==> config.mk <==
export PLATFORM = ihp-sg13g2
export DESIGN_NAME = alu_seq_flat
export DESIGN_NICKNAME = d
export VERILOG_FILES = /design/src/rtl/alu_pkg.sv /design/src/rtl/alu_seq_if.sv /design/src/rtl/alu_muldiv.sv /design/src/rtl/alu_seq.sv /design/src/flat_wrapper.sv
export SDC_FILE = /design/constraint.sdc
export NUM_CORES = 1
export LEC_CHECK = 0
export BUFFER_PORTS_ARGS = -buffer_cell sg13g2_buf_4
export CAP_MARGIN = 20
export CORE_MARGIN = 25
export CORE_UTILIZATION = 40
export DETAILED_ROUTE_END_ITERATION = 8
export MAX_ROUTING_LAYER = Metal4
export PLACE_DENSITY = 0.62
export SETUP_SLACK_MARGIN = 0.4
export SYNTH_ARGS = -nofsm -noshare
export SYNTH_HDL_FRONTEND = slang
export SYNTH_SLANG_ARGS = --single-unit
==> constraint.sdc <==
create_clock -name clk -period 2.7 [get_ports clk]
set_input_delay 0.135 -clock clk [delete_from_list [all_inputs] [get_ports clk]]
set_output_delay 0.135 -clock clk [all_outputs]
set_load 0.01 [all_outputs]
==> src/rtl/alu_pkg.sv <==
// Shared opcode encodings and FSM state type for the sequential ALU.
package alu_pkg;

  localparam logic [3:0] OP_ADD = 4'b1000;
  localparam logic [3:0] OP_SUB = 4'b0100;
  localparam logic [3:0] OP_BEQ = 4'b1111;
  localparam logic [3:0] OP_BLT = 4'b1101;
  localparam logic [3:0] OP_BGT = 4'b1110;
  localparam logic [3:0] OP_AND = 4'b0001;
  localparam logic [3:0] OP_OR  = 4'b0010;
  localparam logic [3:0] OP_XOR = 4'b0011;
  localparam logic [3:0] OP_SHL = 4'b0101;
  localparam logic [3:0] OP_SHR = 4'b0110;
  localparam logic [3:0] OP_MUL = 4'b1001;
  localparam logic [3:0] OP_DIV = 4'b1010;
  localparam logic [3:0] OP_REM = 4'b1011;

  typedef enum logic [1:0] {
    IDLE = 2'b00,
    EXEC = 2'b01,
    DONE = 2'b10
  } alu_state_t;

endpackage

==> src/rtl/alu_seq_if.sv <==
// Request/result bundle between the operand-read stage and the ALU.
interface alu_seq_if #(parameter int WIDTH = 16);
  logic             in_valid;
  logic             in_ready;
  logic [3:0]       alu_code;
  logic [WIDTH-1:0] reg_data1;
  logic [WIDTH-1:0] reg_data2;
  logic             out_valid;
  logic             out_ready;
  logic [WIDTH-1:0] accum;
  logic             pc_branch;
  logic             flag_zero;
  logic             flag_carry;
  logic             flag_ovf;
  logic             flag_dz;

  modport master (
    output in_valid, alu_code, reg_data1, reg_data2, out_ready,
    input  in_ready, out_valid, accum, pc_branch, flag_zero, flag_carry, flag_ovf, flag_dz
  );

  modport slave (
    input  in_valid, alu_code, reg_data1, reg_data2, out_ready,
    output in_ready, out_valid, accum, pc_branch, flag_zero, flag_carry, flag_ovf, flag_dz
  );
endinterface

==> src/rtl/alu_muldiv.sv <==
// Iterative one-bit-per-cycle multiplier (shift-add, LSB first) and
// restoring divider (MSB first). hi/lo hold product high/low or remainder/quotient.
// done_o marks the final iteration cycle; hi_nx_o/lo_nx_o then carry the finished result.
module alu_muldiv #(
  parameter int WIDTH = 16,
  parameter int SHW   = $clog2(WIDTH)
) (
  input  logic             clk,
  input  logic             rst,
  input  logic             start_i,
  input  logic             div_i,
  input  logic [WIDTH-1:0] a_i,
  input  logic [WIDTH-1:0] b_i,
  output logic             busy_o,
  output logic             done_o,
  output logic [WIDTH-1:0] hi_nx_o,
  output logic [WIDTH-1:0] lo_nx_o
);

  localparam logic [SHW-1:0] CNT_LAST = SHW'(WIDTH - 1);

  logic             busy_q, busy_d;
  logic             div_q, div_d;
  logic [SHW-1:0]   cnt_q, cnt_d;
  logic [WIDTH-1:0] hi_q, hi_d;
  logic [WIDTH-1:0] lo_q, lo_d;
  logic [WIDTH-1:0] b_q, b_d;

  logic [WIDTH:0]   add_s;
  logic [WIDTH:0]   shl_s;
  logic [WIDTH:0]   trial_s;

  // One iteration of shift-add or restoring division, plus operand load on start.
  always_comb begin
    busy_d  = busy_q;
    div_d   = div_q;
    cnt_d   = cnt_q;
    hi_d    = hi_q;
    lo_d    = lo_q;
    b_d     = b_q;
    add_s   = {1'b0, hi_q} + (lo_q[0] ? {1'b0, b_q} : {(WIDTH+1){1'b0}});
    shl_s   = {hi_q, lo_q[WIDTH-1]};
    trial_s = shl_s - {1'b0, b_q};
    if (start_i) begin
      busy_d = 1'b1;
      div_d  = div_i;
      cnt_d  = {SHW{1'b0}};
      hi_d   = {WIDTH{1'b0}};
      lo_d   = a_i;
      b_d    = b_i;
    end else if (busy_q) begin
      if (div_q) begin
        if (trial_s[WIDTH]) begin
          hi_d = shl_s[WIDTH-1:0];
          lo_d = {lo_q[WIDTH-2:0], 1'b0};
        end else begin
          hi_d = trial_s[WIDTH-1:0];
          lo_d = {lo_q[WIDTH-2:0], 1'b1};
        end
      end else begin
        hi_d = add_s[WIDTH:1];
        lo_d = {add_s[0], lo_q[WIDTH-1:1]};
      end
      if (cnt_q == CNT_LAST) begin
        busy_d = 1'b0;
        cnt_d  = {SHW{1'b0}};
      end else begin
        cnt_d = cnt_q + {{(SHW-1){1'b0}}, 1'b1};
      end
    end else begin
      busy_d = 1'b0;
    end
  end

  // Datapath and iteration counter registers.
  always_ff @(posedge clk) begin
    if (rst) begin
      busy_q <= 1'b0;
      div_q  <= 1'b0;
      cnt_q  <= {SHW{1'b0}};
      hi_q   <= {WIDTH{1'b0}};
      lo_q   <= {WIDTH{1'b0}};
      b_q    <= {WIDTH{1'b0}};
    end else begin
      busy_q <= busy_d;
      div_q  <= div_d;
      cnt_q  <= cnt_d;
      hi_q   <= hi_d;
      lo_q   <= lo_d;
      b_q    <= b_d;
    end
  end

  assign busy_o  = busy_q;
  assign done_o  = busy_q && (cnt_q == CNT_LAST);
  assign hi_nx_o = hi_d;
  assign lo_nx_o = lo_d;

endmodule

==> src/rtl/alu_seq.sv <==
// Handshaked ALU: single-cycle ops computed at accept, MUL/DIV/REM delegated
// to alu_muldiv. Result and flags are registered and held until taken.
module alu_seq
  import alu_pkg::*;
#(
  parameter int WIDTH = 16,
  parameter int SHW   = $clog2(WIDTH)
) (
  input  logic     clk,
  input  logic     rst,
  alu_seq_if.slave bus
);

  alu_state_t       state_q, state_d;
  logic             in_ready_q, in_ready_d;
  logic             out_valid_q, out_valid_d;
  logic [WIDTH-1:0] accum_q, accum_d;
  logic             branch_q, branch_d;
  logic             zero_q, zero_d;
  logic             carry_q, carry_d;
  logic             ovf_q, ovf_d;
  logic             dz_q, dz_d;
  logic             is_mul_q, is_mul_d;
  logic             is_rem_q, is_rem_d;

  logic [WIDTH-1:0] a_s, b_s, sc_accum_s, md_res_s;
  logic [WIDTH:0]   sum_s;
  logic [3:0]       code_s;
  logic             accept_s, exec_op_s;
  logic             sc_branch_s, sc_zero_s, sc_carry_s, sc_ovf_s, sc_dz_s;
  logic             md_busy_s, md_done_s;
  logic [WIDTH-1:0] md_hi_s, md_lo_s;

  assign a_s       = bus.reg_data1;
  assign b_s       = bus.reg_data2;
  assign code_s    = bus.alu_code;
  assign accept_s  = bus.in_valid && in_ready_q;
  assign exec_op_s = (code_s == OP_MUL) ||
                     (((code_s == OP_DIV) || (code_s == OP_REM)) && (b_s != {WIDTH{1'b0}}));

  // Single-cycle result and flags from the live operands (used only at accept).
  always_comb begin
    sc_accum_s  = {WIDTH{1'b0}};
    sc_branch_s = 1'b0;
    sc_carry_s  = 1'b0;
    sc_ovf_s    = 1'b0;
    sc_dz_s     = 1'b0;
    sum_s       = {1'b0, a_s} + {1'b0, b_s};
    case (code_s)
      OP_ADD: begin
        sc_accum_s = sum_s[WIDTH-1:0];
        sc_carry_s = sum_s[WIDTH];
        sc_ovf_s   = (a_s[WIDTH-1] == b_s[WIDTH-1]) && (sum_s[WIDTH-1] != a_s[WIDTH-1]);
      end
      OP_SUB: begin
        sc_accum_s = a_s - b_s;
        sc_carry_s = a_s < b_s;
        sc_ovf_s   = (a_s[WIDTH-1] != b_s[WIDTH-1]) && (sc_accum_s[WIDTH-1] != a_s[WIDTH-1]);
      end
      OP_BEQ: sc_branch_s = (a_s == b_s);
      OP_BLT: sc_branch_s = (a_s < b_s);
      OP_BGT: sc_branch_s = (a_s > b_s);
      OP_AND: sc_accum_s  = a_s & b_s;
      OP_OR:  sc_accum_s  = a_s | b_s;
      OP_XOR: sc_accum_s  = a_s ^ b_s;
      OP_SHL: sc_accum_s  = a_s << b_s[SHW-1:0];
      OP_SHR: sc_accum_s  = a_s >> b_s[SHW-1:0];
      OP_DIV: begin
        sc_accum_s = {WIDTH{1'b1}};
        sc_dz_s    = 1'b1;
      end
      OP_REM: begin
        sc_accum_s = a_s;
        sc_dz_s    = 1'b1;
      end
      default: sc_accum_s = {WIDTH{1'b0}};
    endcase
    // Compares report zero=1; undefined codes report every flag as 0.
    case (code_s)
      OP_BEQ, OP_BLT, OP_BGT: sc_zero_s = 1'b1;
      OP_ADD, OP_SUB, OP_AND, OP_OR, OP_XOR, OP_SHL, OP_SHR, OP_DIV, OP_REM:
        sc_zero_s = (sc_accum_s == {WIDTH{1'b0}});
      default: sc_zero_s = 1'b0;
    endcase
  end

  assign md_res_s = is_mul_q ? md_lo_s : (is_rem_q ? md_hi_s : md_lo_s);

  // FSM and result-register next state.
  always_comb begin
    state_d     = state_q;
    in_ready_d  = in_ready_q;
    out_valid_d = out_valid_q;
    accum_d     = accum_q;
    branch_d    = branch_q;
    zero_d      = zero_q;
    carry_d     = carry_q;
    ovf_d       = ovf_q;
    dz_d        = dz_q;
    is_mul_d    = is_mul_q;
    is_rem_d    = is_rem_q;
    case (state_q)
      IDLE: begin
        if (accept_s) begin
          in_ready_d = 1'b0;
          is_mul_d   = (code_s == OP_MUL);
          is_rem_d   = (code_s == OP_REM);
          if (exec_op_s) begin
            state_d = EXEC;
          end else begin
            state_d     = DONE;
            out_valid_d = 1'b1;
            accum_d     = sc_accum_s;
            branch_d    = sc_branch_s;
            zero_d      = sc_zero_s;
            carry_d     = sc_carry_s;
            ovf_d       = sc_ovf_s;
            dz_d        = sc_dz_s;
          end
        end else begin
          state_d = IDLE;
        end
      end
      EXEC: begin
        if (md_done_s) begin
          state_d     = DONE;
          out_valid_d = 1'b1;
          accum_d     = md_res_s;
          branch_d    = 1'b0;
          zero_d      = (md_res_s == {WIDTH{1'b0}});
          carry_d     = 1'b0;
          ovf_d       = is_mul_q && (md_hi_s != {WIDTH{1'b0}});
          dz_d        = 1'b0;
        end else begin
          state_d = EXEC;
        end
      end
      DONE: begin
        if (bus.out_ready) begin
          state_d     = IDLE;
          out_valid_d = 1'b0;
          in_ready_d  = 1'b1;
        end else begin
          state_d = DONE;
        end
      end
      default: begin
        state_d     = IDLE;
        in_ready_d  = 1'b1;
        out_valid_d = 1'b0;
      end
    endcase
  end

  // State, handshake and result registers.
  always_ff @(posedge clk) begin
    if (rst) begin
      state_q     <= IDLE;
      in_ready_q  <= 1'b1;
      out_valid_q <= 1'b0;
      accum_q     <= {WIDTH{1'b0}};
      branch_q    <= 1'b0;
      zero_q      <= 1'b0;
      carry_q     <= 1'b0;
      ovf_q       <= 1'b0;
      dz_q        <= 1'b0;
      is_mul_q    <= 1'b0;
      is_rem_q    <= 1'b0;
    end else begin
      state_q     <= state_d;
      in_ready_q  <= in_ready_d;
      out_valid_q <= out_valid_d;
      accum_q     <= accum_d;
      branch_q    <= branch_d;
      zero_q      <= zero_d;
      carry_q     <= carry_d;
      ovf_q       <= ovf_d;
      dz_q        <= dz_d;
      is_mul_q    <= is_mul_d;
      is_rem_q    <= is_rem_d;
    end
  end

  alu_muldiv #(.WIDTH(WIDTH), .SHW(SHW)) u_muldiv (
    .clk     (clk),
    .rst     (rst),
    .start_i (accept_s && exec_op_s),
    .div_i   (code_s != OP_MUL),
    .a_i     (a_s),
    .b_i     (b_s),
    .busy_o  (md_busy_s),
    .done_o  (md_done_s),
    .hi_nx_o (md_hi_s),
    .lo_nx_o (md_lo_s)
  );

  assign bus.in_ready   = in_ready_q;
  assign bus.out_valid  = out_valid_q;
  assign bus.accum      = accum_q;
  assign bus.pc_branch  = branch_q;
  assign bus.flag_zero  = zero_q;
  assign bus.flag_carry = carry_q;
  assign bus.flag_ovf   = ovf_q;
  assign bus.flag_dz    = dz_q;

  logic unused_s;
  assign unused_s = md_busy_s;

endmodule

==> src/flat_wrapper.sv <==
// flat-port wrapper written by rule: the top's interface ports become plain ports
module alu_seq_flat import alu_pkg::*;
#(
  parameter int WIDTH = 16,
  parameter int SHW   = $clog2(WIDTH)
)
  (clk, rst, bus_in_valid, bus_alu_code, bus_reg_data1, bus_reg_data2, bus_out_ready, bus_in_ready, bus_out_valid, bus_accum, bus_pc_branch, bus_flag_zero, bus_flag_carry, bus_flag_ovf, bus_flag_dz);
  alu_seq_if #(.WIDTH(WIDTH)) bus_i ();
  input  logic clk;
  input  logic rst;
  input wire logic [$bits(bus_i.in_valid)-1:0] bus_in_valid;
  input wire logic [$bits(bus_i.alu_code)-1:0] bus_alu_code;
  input wire logic [$bits(bus_i.reg_data1)-1:0] bus_reg_data1;
  input wire logic [$bits(bus_i.reg_data2)-1:0] bus_reg_data2;
  input wire logic [$bits(bus_i.out_ready)-1:0] bus_out_ready;
  output wire logic [$bits(bus_i.in_ready)-1:0] bus_in_ready;
  output wire logic [$bits(bus_i.out_valid)-1:0] bus_out_valid;
  output wire logic [$bits(bus_i.accum)-1:0] bus_accum;
  output wire logic [$bits(bus_i.pc_branch)-1:0] bus_pc_branch;
  output wire logic [$bits(bus_i.flag_zero)-1:0] bus_flag_zero;
  output wire logic [$bits(bus_i.flag_carry)-1:0] bus_flag_carry;
  output wire logic [$bits(bus_i.flag_ovf)-1:0] bus_flag_ovf;
  output wire logic [$bits(bus_i.flag_dz)-1:0] bus_flag_dz;
  assign bus_i.in_valid = bus_in_valid;
  assign bus_i.alu_code = bus_alu_code;
  assign bus_i.reg_data1 = bus_reg_data1;
  assign bus_i.reg_data2 = bus_reg_data2;
  assign bus_i.out_ready = bus_out_ready;
  assign bus_in_ready = bus_i.in_ready;
  assign bus_out_valid = bus_i.out_valid;
  assign bus_accum = bus_i.accum;
  assign bus_pc_branch = bus_i.pc_branch;
  assign bus_flag_zero = bus_i.flag_zero;
  assign bus_flag_carry = bus_i.flag_carry;
  assign bus_flag_ovf = bus_i.flag_ovf;
  assign bus_flag_dz = bus_i.flag_dz;
  alu_seq #(.WIDTH(WIDTH), .SHW(SHW)) u_core (.clk(clk), .rst(rst), .bus(bus_i));
endmodule
==> reports/metrics.yaml, run 1 <==
status: "complete, but fails checks"
failed_checks: "fanout limit, setup timing"
wl_metal3_um: 29400
drive_gt1_share_pct: 9.96
crit_required_ns: 2.88
drv_fanout: 1
grt_pass1_vias: 13900
drt_iter0_drc: 1261
grt_start_max_net_pins: 17
synth_comb_area_leader: "simple AND/OR/NAND/NOR gates"
cts_max_path_buffers: 2
clock_sinks: 81
path_class: "flop to flop"
ys_seq_area_share_pct: 18.4
final_core_util_pct: 46.2
die_h_um: 283
maxSlewHeadroom_pct: 67.1
synthMuxAreaShare_pct: 8.37
post_synth_num_cell_types: 37
final_cells: 2118
post-route-period-util_pct: 102
fin_area_um2: 24700
fmax_ghz: 0.363
place_area_um2: 22900
h-tree-depth: 4
layout_setup_ws_ns: -0.0563
crit_arrival_ns: 2.94
worstSkewPairLatency_ns: 0.30
p_switching_w: 0.00121
avgViaCountPerCell: 7.01
cts_made_buffers: 17
end_kind: "flop"
yosys_warnings: 1
finalHoldViolCount: 0
ios: 63
core-area_um2: 53500
syn_area_um2: 21600
cts_tree: "built"
drtPass1Iterations: 5
nWellTaps: 0
synth-xor-area-share_pct: 4.30
finClkSkew_ns: 0.00735
pwr-share-clk_pct: 31.3
dieArea_um2: 79800
root_buffer: "buf_8"
rsz0062_at_grt: "true"
grt_overflow_total: 0
syn_to_final_growth_pct: 14.3
die_w_um: 283
critPathMaxFanout: 3
finalWeightedCongestion: 0.802
yosys.area_share.simple_pct: 35.1
slowest_delay_ns: 0.22
wl_um: 66000
grt_pass1_wl_um: 98300
fill_cells: 3390
internal-power_w: 0.00312
yosysMostFrequentCell: "buf_1"
antenna_found_initial: 0
ys_seq_elements: 81
synth_compound_area_share_pct: 22.2
synth_area_per_cell_um2: 11.6
setup_viol: 4
num_antenna_cells: 0
synth_area_leaders: "dfrbpq_1 (18%), buf_1 (7.1%), nand2_1 (7.0%)"
hold_path.class: "input pin to flop"
worstSetupStartpointType: "flop"
synth_cells: 1864
track_usage_pct: 14.5
period_minus_slack_ns: 2.76
worst_pin_slew_ns: 0.826
totalNegativeSetupSlack_ns: -0.147
path_delay_family: "buffers and inverters"
synthFlopType: "dfrbpq_1"
initial_utilization_pct: 40.5
wl_per_cell_um: 31.2
ant_nets: 0
regArea_um2: 3980
leakagePower_nw: 1890
swShare_pct: 27.9
layout.nets: 2145
netlist.area_leader.share_pct: 18.4
drv_cap: 0
wl_metal2_um: 30200
synth_common_cells: "buf_1 (212), nand2_1 (208), nor2_1 (186)"
critPathBufInv: 16
power_frac_seq_pct: 39.8
path_clk_slew_ns: 0.03
multiInputGateArea_um2: 15400
numPortBuffers: 62
placedCellCount: 2016
final_max_slew_viol_count: 0
critPathSlowestCell: "or4_1"
drc: 0
max-vdd-ir-drop_mv: 5.44
power.density_nw_per_um2: 175
crit_top_cell: "buf_1"
wl_metal4_um: 6320
dp_hpwl_um: 53500
yosysTopAreaCell: "dfrbpq_1"
comb_power_share_pct: 28.8
num_vias: 14800
std_cell_rows: 61
==> flip-flops by register name, summed over array words and instances (netlist names) <==
| name | flops |
|---|---|
| u_core.bus.accum | 16 |
| u_core.bus.flag_carry | 1 |
| u_core.bus.flag_dz | 1 |
| u_core.bus.flag_ovf | 1 |
| u_core.bus.flag_zero | 1 |
| u_core.bus.in_ready | 1 |
| u_core.bus.out_valid | 1 |
| u_core.bus.pc_branch | 1 |
| u_core.is_mul_q | 1 |
| u_core.is_rem_q | 1 |
| u_core.state_q | 2 |
| u_core.u_muldiv.b_q | 16 |
| u_core.u_muldiv.busy_o | 1 |
| u_core.u_muldiv.cnt_q | 4 |
| u_core.u_muldiv.div_q | 1 |
| u_core.u_muldiv.hi_q | 16 |
| u_core.u_muldiv.lo_q | 16 |
==> worst register-to-register path, stage by stage, from the launching register on <==
cell	delay, ns
dfrbpq_2	0.19
nand2b_1	0.12
buf_1	0.09
buf_1	0.08
buf_1	0.07
buf_2	0.07
buf_1	0.06
buf_1	0.06
buf_1	0.06
buf_2	0.07
buf_2	0.08
buf_2	0.07
buf_2	0.07
buf_1	0.06
buf_1	0.06
buf_1	0.06
buf_1	0.06
a21o_1	0.15
a21oi_2	0.08
nor2_2	0.04
xnor2_1	0.11
buf_1	0.11
a21oi_2	0.06
or4_1	0.22
a22oi_1	0.14
and3_1	0.14
and4_1	0.15
a21o_1	0.11
==> metal layers <==
metal	global-route usage (%)	part of all wire (%)
Metal5	-	0
Metal4	0.756	9.6
Metal3	16.7	45
Metal2	25.4	46
==> final timing paths <==
kind | startpoint | to | slack [ns] | depth (start not counted)
max reg2reg | u_core.u_muldiv.hi_q[0] | u_core.bus.flag_zero | -0.06 | 27
max | u_core.u_muldiv.hi_q[0] | u_core.bus.flag_zero | -0.06 | 27
min | bus_reg_data2[14] | u_core.u_muldiv.b_q[14] | 0.03 | 3
min reg2reg | u_core.bus.out_valid | u_core.bus.out_valid | 0.29 | 2
==> power by group through the flow <==
stage	Clock, W	Combinational [W]	Sequential [W]
after floorplan	0	0.000817	0.00173
after global placement	0	0.00111	0.00174
after detailed placement	0	0.00112	0.00174
after CTS	0.00138	0.00117	0.00172
after global routing	0.00143	0.00135	0.00173
final	0.00136	0.00125	0.00173
==> cell families after synthesis <==
family	Yosys count
flip-flops	81
buffers and inverters	312
AO/OA/AOI/OAI	460
multiplexers	80
other	1
AND/OR/NAND/NOR	866
XOR/XNOR	64
==> cell type report <==
type,instances,share of cell area [%]
Sequential cell,81,16.1
Tie cell,81,2.38
Clock inverter,15,0.330
Clock buffer,17,3.03
Multi-Input combinational cell,1470,62.2
Inverter,49,1.09
Timing Repair Buffer,405,14.9
==> through the flow <==
step | worst slack (ns) | power (W) | hold slack, ns
floorplan | 0.386 | 0.00254 | 0.290
CTS | 0.127 | 0.00427 | 0.00191
global route | -0.223 | 0.00451 | 0.00118
detailed placement | -0.112 | 0.00286 | 0.290
global placement | 0.0594 | 0.00284 | 0.288
finish | -0.0563 | 0.00433 | 0.0328
==> repair_timing <==
item / 4_1_cts / 5_1_grt
pin swaps: 52 / 40
hold endpoints to repair: 4 / 1
hold buffers: 2 / 1
resized for setup: 36 / 62
setup buffers: 45 / 22
setup endpoints to repair: 28 / 30
==> cell usage in the layout (no fill, tap or decap), drive strengths merged, types with 45 or more instances in the layout <==
cell	instances
a21oi	146
nand2b	72
a221oi	74
tiehi	81
a22oi	50
inv	64
nand3	68
nor2	186
and2	45
buf	419
dfrbpq	81
nand2	208
nor3	53
nor2b	69
o21ai	156
mux2	62
No activity file was read; power rests on OpenSTA's default activity.
==> inputs of run 2 (changes only) <==
==> constraint.sdc (replaced) <==
create_clock -name clk -period 3.4 [get_ports clk]
set_input_delay 0.17 -clock clk [delete_from_list [all_inputs] [get_ports clk]]
set_output_delay 0.17 -clock clk [all_outputs]
set_load 0.01 [all_outputs]
==> run 2 against run 1 <==
  * The run ends with fanout limit unresolved
  * Wire length fell by 5.0%
  * Critical endpoint unchanged
  * Largest power group unchanged
  * Global-route usage fell by 0.48 points
  * Register-to-register slack improved by 0.64 ns
  * Sequential share of layout area rose by 0.92 points
  * Largest cell class unchanged
  * Critical path type unchanged
==> reports/metrics.yaml, run 2 (synthesized netlist as in run 1, its figures left out) <==
final_cells: 1993  # -5.9%
end_kind: "flop"
dp_hpwl_um: 51900  # -3.0%
h-tree-depth: 4  # unchanged
post-route-period-util_pct: 82.8  # -19 points
fmax_ghz: 0.355  # -2.1%
root_buffer: "buf_8"
wl_per_cell_um: 31.4  # +0.92%
cts_max_path_buffers: 2  # unchanged
period_minus_slack_ns: 2.82  # +0.0605 ns
std_cell_rows: 61  # unchanged
grt_pass1_wl_um: 95000  # -3.4%
dieArea_um2: 79800  # unchanged
worstSetupStartpointType: "flop"
cts_tree: "built"
finalWeightedCongestion: 0.716  # -11%
cts_made_buffers: 17  # unchanged
finClkSkew_ns: 0.00876  # +0.00141 ns
rsz0062_at_grt: "false"
setup_viol: 0  # -4
comb_power_share_pct: 26.9  # -1.9 points
critPathMaxFanout: 6  # +3
finalHoldViolCount: 0  # unchanged
power.density_nw_per_um2: 143  # -18%
crit_required_ns: 3.58  # +0.70 ns
totalNegativeSetupSlack_ns: 0  # +0.147 ns
num_vias: 14200  # -4.6%
min-delay-start: "rst"
hold_path.class: "input pin to flop"
swShare_pct: 27.5  # -0.46 points
hold_end: "u_core.u_muldiv.lo_q[6]"
maxSlewHeadroom_pct: 69.2  # +2.1 points
nWellTaps: 0  # unchanged
fill_cells: 3503  # +3.3%
reg2regPathDepth: 19  # -30%
crit-reg2reg-capture: "u_core.bus.flag_zero"
grt_start_max_net_pins: 17  # unchanged
ant_nets: 0  # unchanged
internal-power_w: 0.00241  # -23%
avgViaCountPerCell: 7.10  # +1.4%
reg2reg_from: "u_core.u_muldiv.hi_q[8]"
layout.nets: 2020  # -5.8%
leakagePower_nw: 1950  # +3.1%
clock_sinks: 81  # unchanged
drc: 0  # unchanged
max-vdd-ir-drop_mv: 8.39  # +54%
syn_to_final_growth_pct: 7.80
path_class: "flop to flop"
ios: 63  # unchanged
antenna_found_initial: 0  # unchanged
drv_cap: 0  # unchanged
num_antenna_cells: 0  # unchanged
min_path_cells: 2  # -1
die_w_um: 283  # unchanged
status: "complete, but fails checks"
final_max_slew_viol_count: 0  # unchanged
drv_fanout: 1  # unchanged
numPortBuffers: 62  # unchanged
power_frac_seq_pct: 41.2  # +1.4 points
path_clk_slew_ns: 0.03  # about the same
worst_pin_slew_ns: 0.772  # -0.0533 ns
crit_arrival_ns: 3.00  # +0.06 ns
placedCellCount: 1943  # -3.6%
track_usage_pct: 14.0  # -0.48 points
worstSkewPairLatency_ns: 0.31  # about the same
drt_iter0_drc: 1234  # -2.1%
drive_gt1_share_pct: 4.97  # -5.0 points
core-area_um2: 53500  # unchanged
final_common_cell: "buf_1"
r2r_setup_slack_ns: 0.58  # +0.64 ns
p_switching_w: 0.000916  # -24%
initial_utilization_pct: 40.5  # unchanged
die_h_um: 283  # unchanged
most-common-layout-cells: "buf_1 (211), nand2_1 (208), nor2_1 (185)"
drtPass1Iterations: 5  # unchanged
grt_overflow_total: 0  # unchanged
pwr-share-clk_pct: 31.9  # +0.6 points
failed_checks: "fanout limit"
wl_um: 62700  # -5.0%
grt_pass1_vias: 13500  # -3.0%
==> run 2: changes by cell type in the layout (fill, tap and decap cells not counted), moves of 6 or more <==
cell / change
a21oi_1: +10
a21oi_2: -10
buf_1: -59
buf_2: -52
buf_8: -7
dfrbpq_1: +6
dfrbpq_2: -6
nor2_1: +11
nor2_2: -11
==> run 2: routing by layer <==
layer | global-route usage, % | vias up | share of wire, % | routed length, um
Metal1 | - | 6721 | - | -
Metal2 | 24.3 | 6656 | 46 | 29000
Metal3 | 16.1 | 780 | 45 | 28000
Metal4 | 0.948 | 0 | 9.1 | 5730
Metal5 | - | - | 0 | 0
==> run 2: worst max-delay path by stage <==
stage | start | to | slack (ns)
2_1_floorplan | u_core.u_muldiv.lo_q[15] | u_core.bus.flag_zero | 1.03
3_3_place_gp | u_core.u_muldiv.lo_q[15] | u_core.bus.flag_zero | 0.47
3_5_place_dp | u_core.u_muldiv.lo_q[15] | u_core.bus.flag_zero | 0.34
4_1_cts | u_core.u_muldiv.b_q[9] | u_core.bus.flag_ovf | 0.40
5_1_grt | u_core.u_muldiv.hi_q[0] | u_core.bus.flag_zero | 0.40
6_report | u_core.u_muldiv.hi_q[8] | u_core.bus.flag_zero | 0.58
==> run 2: timing repair <==
item,4_1_cts,5_1_grt
setup buffers,3,15
gates resized for setup,0,2
endpoints found under the setup margin,2,11
pin swaps,3,8
hold buffers,0,0
==> run 2: power groups by stage <==
stage / Sequential [W] / Clock [W] / Combinational [W]
floorplan: 0.00137 / 0 / 0.000648
global placement: 0.00138 / 0 / 0.000849
detailed placement: 0.00138 / 0 / 0.000857
CTS: 0.00137 / 0.00108 / 0.000866
global route: 0.00137 / 0.00112 / 0.000976
finish: 0.00137 / 0.00106 / 0.000897
==> run 2: worst max-delay path: stages (launching register included) <==
cell,delay [ns]
dfrbpq_1,0.20
buf_1,0.14
nand2b_1,0.12
nand4_1,0.14
buf_1,0.11
nor2_2,0.09
a221oi_1,0.09
buf_2,0.12
nor4_2,0.19
nor3_2,0.11
buf_1,0.10
xnor2_1,0.11
buf_2,0.13
buf_1,0.09
nand4_1,0.05
nand3_1,0.17
a221oi_1,0.24
nand4_1,0.18
nor4_2,0.16
a21o_1,0.13
==> run 2: layout make-up <==
type / instances / area [um^2] / share of cell area, %
Sequential cell: 81 / 3970 / 17.0
Timing Repair Buffer: 280 / 2510 / 10.7
Clock inverter: 15 / 81.6 / 0.350
Tie cell: 81 / 588 / 2.52
Inverter: 49 / 269 / 1.15
Clock buffer: 17 / 749 / 3.21
Multi-Input combinational cell: 1470 / 15200 / 65.0
==> run 2: through the flow <==
step                      power (W)  hold slack (ns)  utilization [%]  setup slack, ns  cell area (um^2)
after floorplan             0.00202            0.290                -             1.03             22200
after global placement      0.00223            0.284             41.8            0.466             22300
after detailed placement    0.00224            0.292             41.8            0.342             22300
after CTS                   0.00332         0.000179             43.4            0.404             23200
after global routing        0.00347          0.00479             43.6            0.398             23300
final                       0.00333           0.0306             43.6            0.583             23300
==> inputs of run 3 (changes only) <==
--- a/config.mk
+++ b/config.mk
@@ -11,7 +11,7 @@
 export CORE_UTILIZATION = 40
 export DETAILED_ROUTE_END_ITERATION = 8
 export MAX_ROUTING_LAYER = Metal4
-export PLACE_DENSITY = 0.62
+export PLACE_DENSITY = 0.64
 export SETUP_SLACK_MARGIN = 0.4
 export SYNTH_ARGS = -nofsm -noshare
 export SYNTH_HDL_FRONTEND = slang
==> constraint.sdc (replaced) <==
create_clock -name clk -period 2.3 [get_ports clk]
set_input_delay 0.115 -clock clk [delete_from_list [all_inputs] [get_ports clk]]
set_output_delay 0.115 -clock clk [all_outputs]
set_load 0.01 [all_outputs]
==> run 3 against run 2 <==
  * The run ends with fanout limit, setup timing unresolved
  * Register-to-register slack lost 0.89 ns
  * Die area stayed put
  * Sequential share of layout area shrank 2.3 points
  * Worst hold slack gained 0.023 ns
  * Clock power up 49%
  * Largest cell class unchanged
==> reports/metrics.yaml, run 3 (synthesized netlist as in run 1, its figures left out) <==
die_h_um: 283  # unchanged
rsz0062_at_grt: "true"
drv_cap: 0  # unchanged
placedCellCount: 2278  # +17%
cts_tree: "built"
final_common_cell: "buf_1"
grt_overflow_total: 0  # unchanged
drv_fanout: 1  # unchanged
totalNegativeSetupSlack_ns: -3.78  # -3.78 ns
hold_end: "u_core.u_muldiv.b_q[8]"
failed_checks: "fanout limit, setup timing"
std_cell_rows: 61  # unchanged
root_buffer: "buf_8"
initial_utilization_pct: 40.5  # unchanged
num_vias: 15600  # +10%
wl_metal2_um: 31300  # +8.0%
ant_nets: 0  # unchanged
final_core_util_pct: 50.7  # +7.1 points
crit_arrival_ns: 2.78  # -0.22 ns
power.density_nw_per_um2: 194  # +36%
drive_gt1_share_pct: 12.2  # +7.3 points
grt_pass1_vias: 14800  # +9.7%
path_clk_slew_ns: 0.03  # about the same
critPathMaxFanout: 6  # unchanged
finClkSkew_ns: 0.00843  # -0.000339 ns
die_w_um: 283  # unchanged
crit_required_ns: 2.48  # -1.10 ns
final_max_slew_viol_count: 0  # unchanged
most-common-layout-cells: "buf_1 (473), nand2_1 (201), nor2_1 (176)"
fmax_ghz: 0.384  # +8.1%
reg2regPathDepth: 18  # -1
drc: 0  # unchanged
antenna_found_initial: 0  # unchanged
end_kind: "flop"
h-tree-depth: 4  # unchanged
worstSetupStartpointType: "flop"
drt_iter0_drc: 1313  # +6.4%
finalHoldViolCount: 0  # unchanged
clock_sinks: 81  # unchanged
min_path_cells: 3  # +1
core-area_um2: 53500  # unchanged
pre_cts_slack_ns: -0.362  # -0.703 ns
syn_to_final_growth_pct: 25.4
layout.nets: 2408  # +19%
dieArea_um2: 79800  # unchanged
grt_pass1_wl_um: 102000  # +7.5%
wl_metal3_um: 29900  # +7.0%
path_class: "flop to flop"
status: "complete, but fails checks"
num_antenna_cells: 0  # unchanged
setup_viol: 20  # +20
period_minus_slack_ns: 2.60  # -0.212 ns
worst_pin_slew_ns: 0.363  # -0.409 ns
final_cells: 2381  # +19%
crit-reg2reg-capture: "u_core.bus.flag_zero"
finalWeightedCongestion: 0.745  # +4.2%
grt_start_max_net_pins: 17  # unchanged
drtPass1Iterations: 5  # unchanged
wl_metal4_um: 6560  # +14%
avgViaCountPerCell: 6.54  # -7.9%
dp_hpwl_um: 56200  # +8.2%
hold_path.class: "input pin to flop"
cts_made_buffers: 17  # unchanged
post-route-period-util_pct: 113  # +30 points
leakagePower_nw: 1770  # -9.5%
worstSkewPairLatency_ns: 0.30  # about the same
hold_ws_ns: 0.0539  # +0.0233 ns
reg2reg_from: "u_core.u_muldiv.b_q[10]"
r2r_setup_slack_ns: -0.30  # -0.89 ns
track_usage_pct: 14.9  # +0.90 points
maxSlewHeadroom_pct: 85.5  # +16 points
ios: 63  # unchanged
max-vdd-ir-drop_mv: 7.34  # -12%
cts_max_path_buffers: 2  # unchanged
layout_setup_ws_ns: -0.305  # -0.888 ns
cp-startpoint: "u_core.u_muldiv.b_q[10]"
nWellTaps: 0  # unchanged
numPortBuffers: 62  # unchanged
wl_per_cell_um: 28.5  # -9.5%
wl_um: 67800  # +8.1%
min-delay-start: "bus_reg_data2[8]"
[run 3: changes by cell type in the layout (fill, tap and decap cells not counted), moves of 11 or more]
cell     previous run  this run
buf_1             211       473
buf_2               5        92
buf_8               1        27
a21oi_1           145       132
a21oi_2             1        14
nor2b_1            69        57
nor2b_2             0        12
buf_4              64        75
[run 3: where the power goes]
part / total [W] / internal [W] / switching (W)
registers: 0.00203 / 0.00199 / 0.0000358
logic: 0.00166 / 0.000751 / 0.000912
clock network: 0.00158 / 0.00106 / 0.000515
total: 0.00527 / 0.00380 / 0.00146
[run 3: what timing repair did]
action / in CTS / in global routing
gates cloned: 0 / 0
hold buffers: 2 / 0
setup endpoints to repair: 37 / 51
endpoints found under the hold margin: 3 / 0
pin swaps: 49 / 52
setup buffers: 38 / 31
gates resized for setup: 45 / 82
[run 3: area by class of cell]
cell class / count / area (um^2)
Multi-Input combinational cell: 1470 / 15500
Clock inverter: 15 / 81.6
Fill cell: 3317 / 26300
Clock buffer: 17 / 749
Timing Repair Buffer: 668 / 6000
Tie cell: 81 / 588
Inverter: 49 / 269
Sequential cell: 81 / 3980
[run 3: worst max path at each step]
stage / end / slack, ns / cells past startpoint
floorplan: u_core.bus.flag_zero / -0.01 / 18
global placement: u_core.bus.flag_ovf / -0.29 / 16
detailed placement: u_core.bus.flag_zero / -0.36 / 15
CTS: u_core.bus.flag_zero / -0.24 / 16
global route: u_core.bus.flag_zero / -0.46 / 20
finish: u_core.bus.flag_zero / -0.30 / 18
[run 3: worst max-delay path: stages, from the launching register on]
cell and delay (ns):
dfrbpq_1 0.17, nand2b_2 0.13, a221oi_1 0.24, a21o_1 0.19, a221oi_1 0.05, buf_2 0.11, nor4_2 0.17, nor3_2 0.07
buf_2 0.09, buf_8 0.08, xnor2_1 0.14, buf_8 0.12, buf_8 0.07, o21ai_1 0.11, nand4_1 0.14, a221oi_1 0.19
buf_2 0.14, and4_1 0.16, a21o_1 0.10
[run 3: routing by layer]
layer | up-vias | GRT usage, % | part of all wire, %
Metal5 | - | - | 0
Metal4 | 0 | 1.30 | 9.7
Metal3 | 897 | 17.0 | 44
Metal2 | 7168 | 25.8 | 46
Metal1 | 7504 | - | -
[run 3: through the flow]
| step | instance area (um^2) | power, W |
|---|---|---|
| after global routing | 27100 | 0.00548 |
| after global placement | 25100 | 0.00349 |
| after detailed placement | 25100 | 0.00351 |
| final | 27100 | 0.00527 |
| after floorplan | 22300 | 0.00300 |
| after CTS | 26500 | 0.00518 |
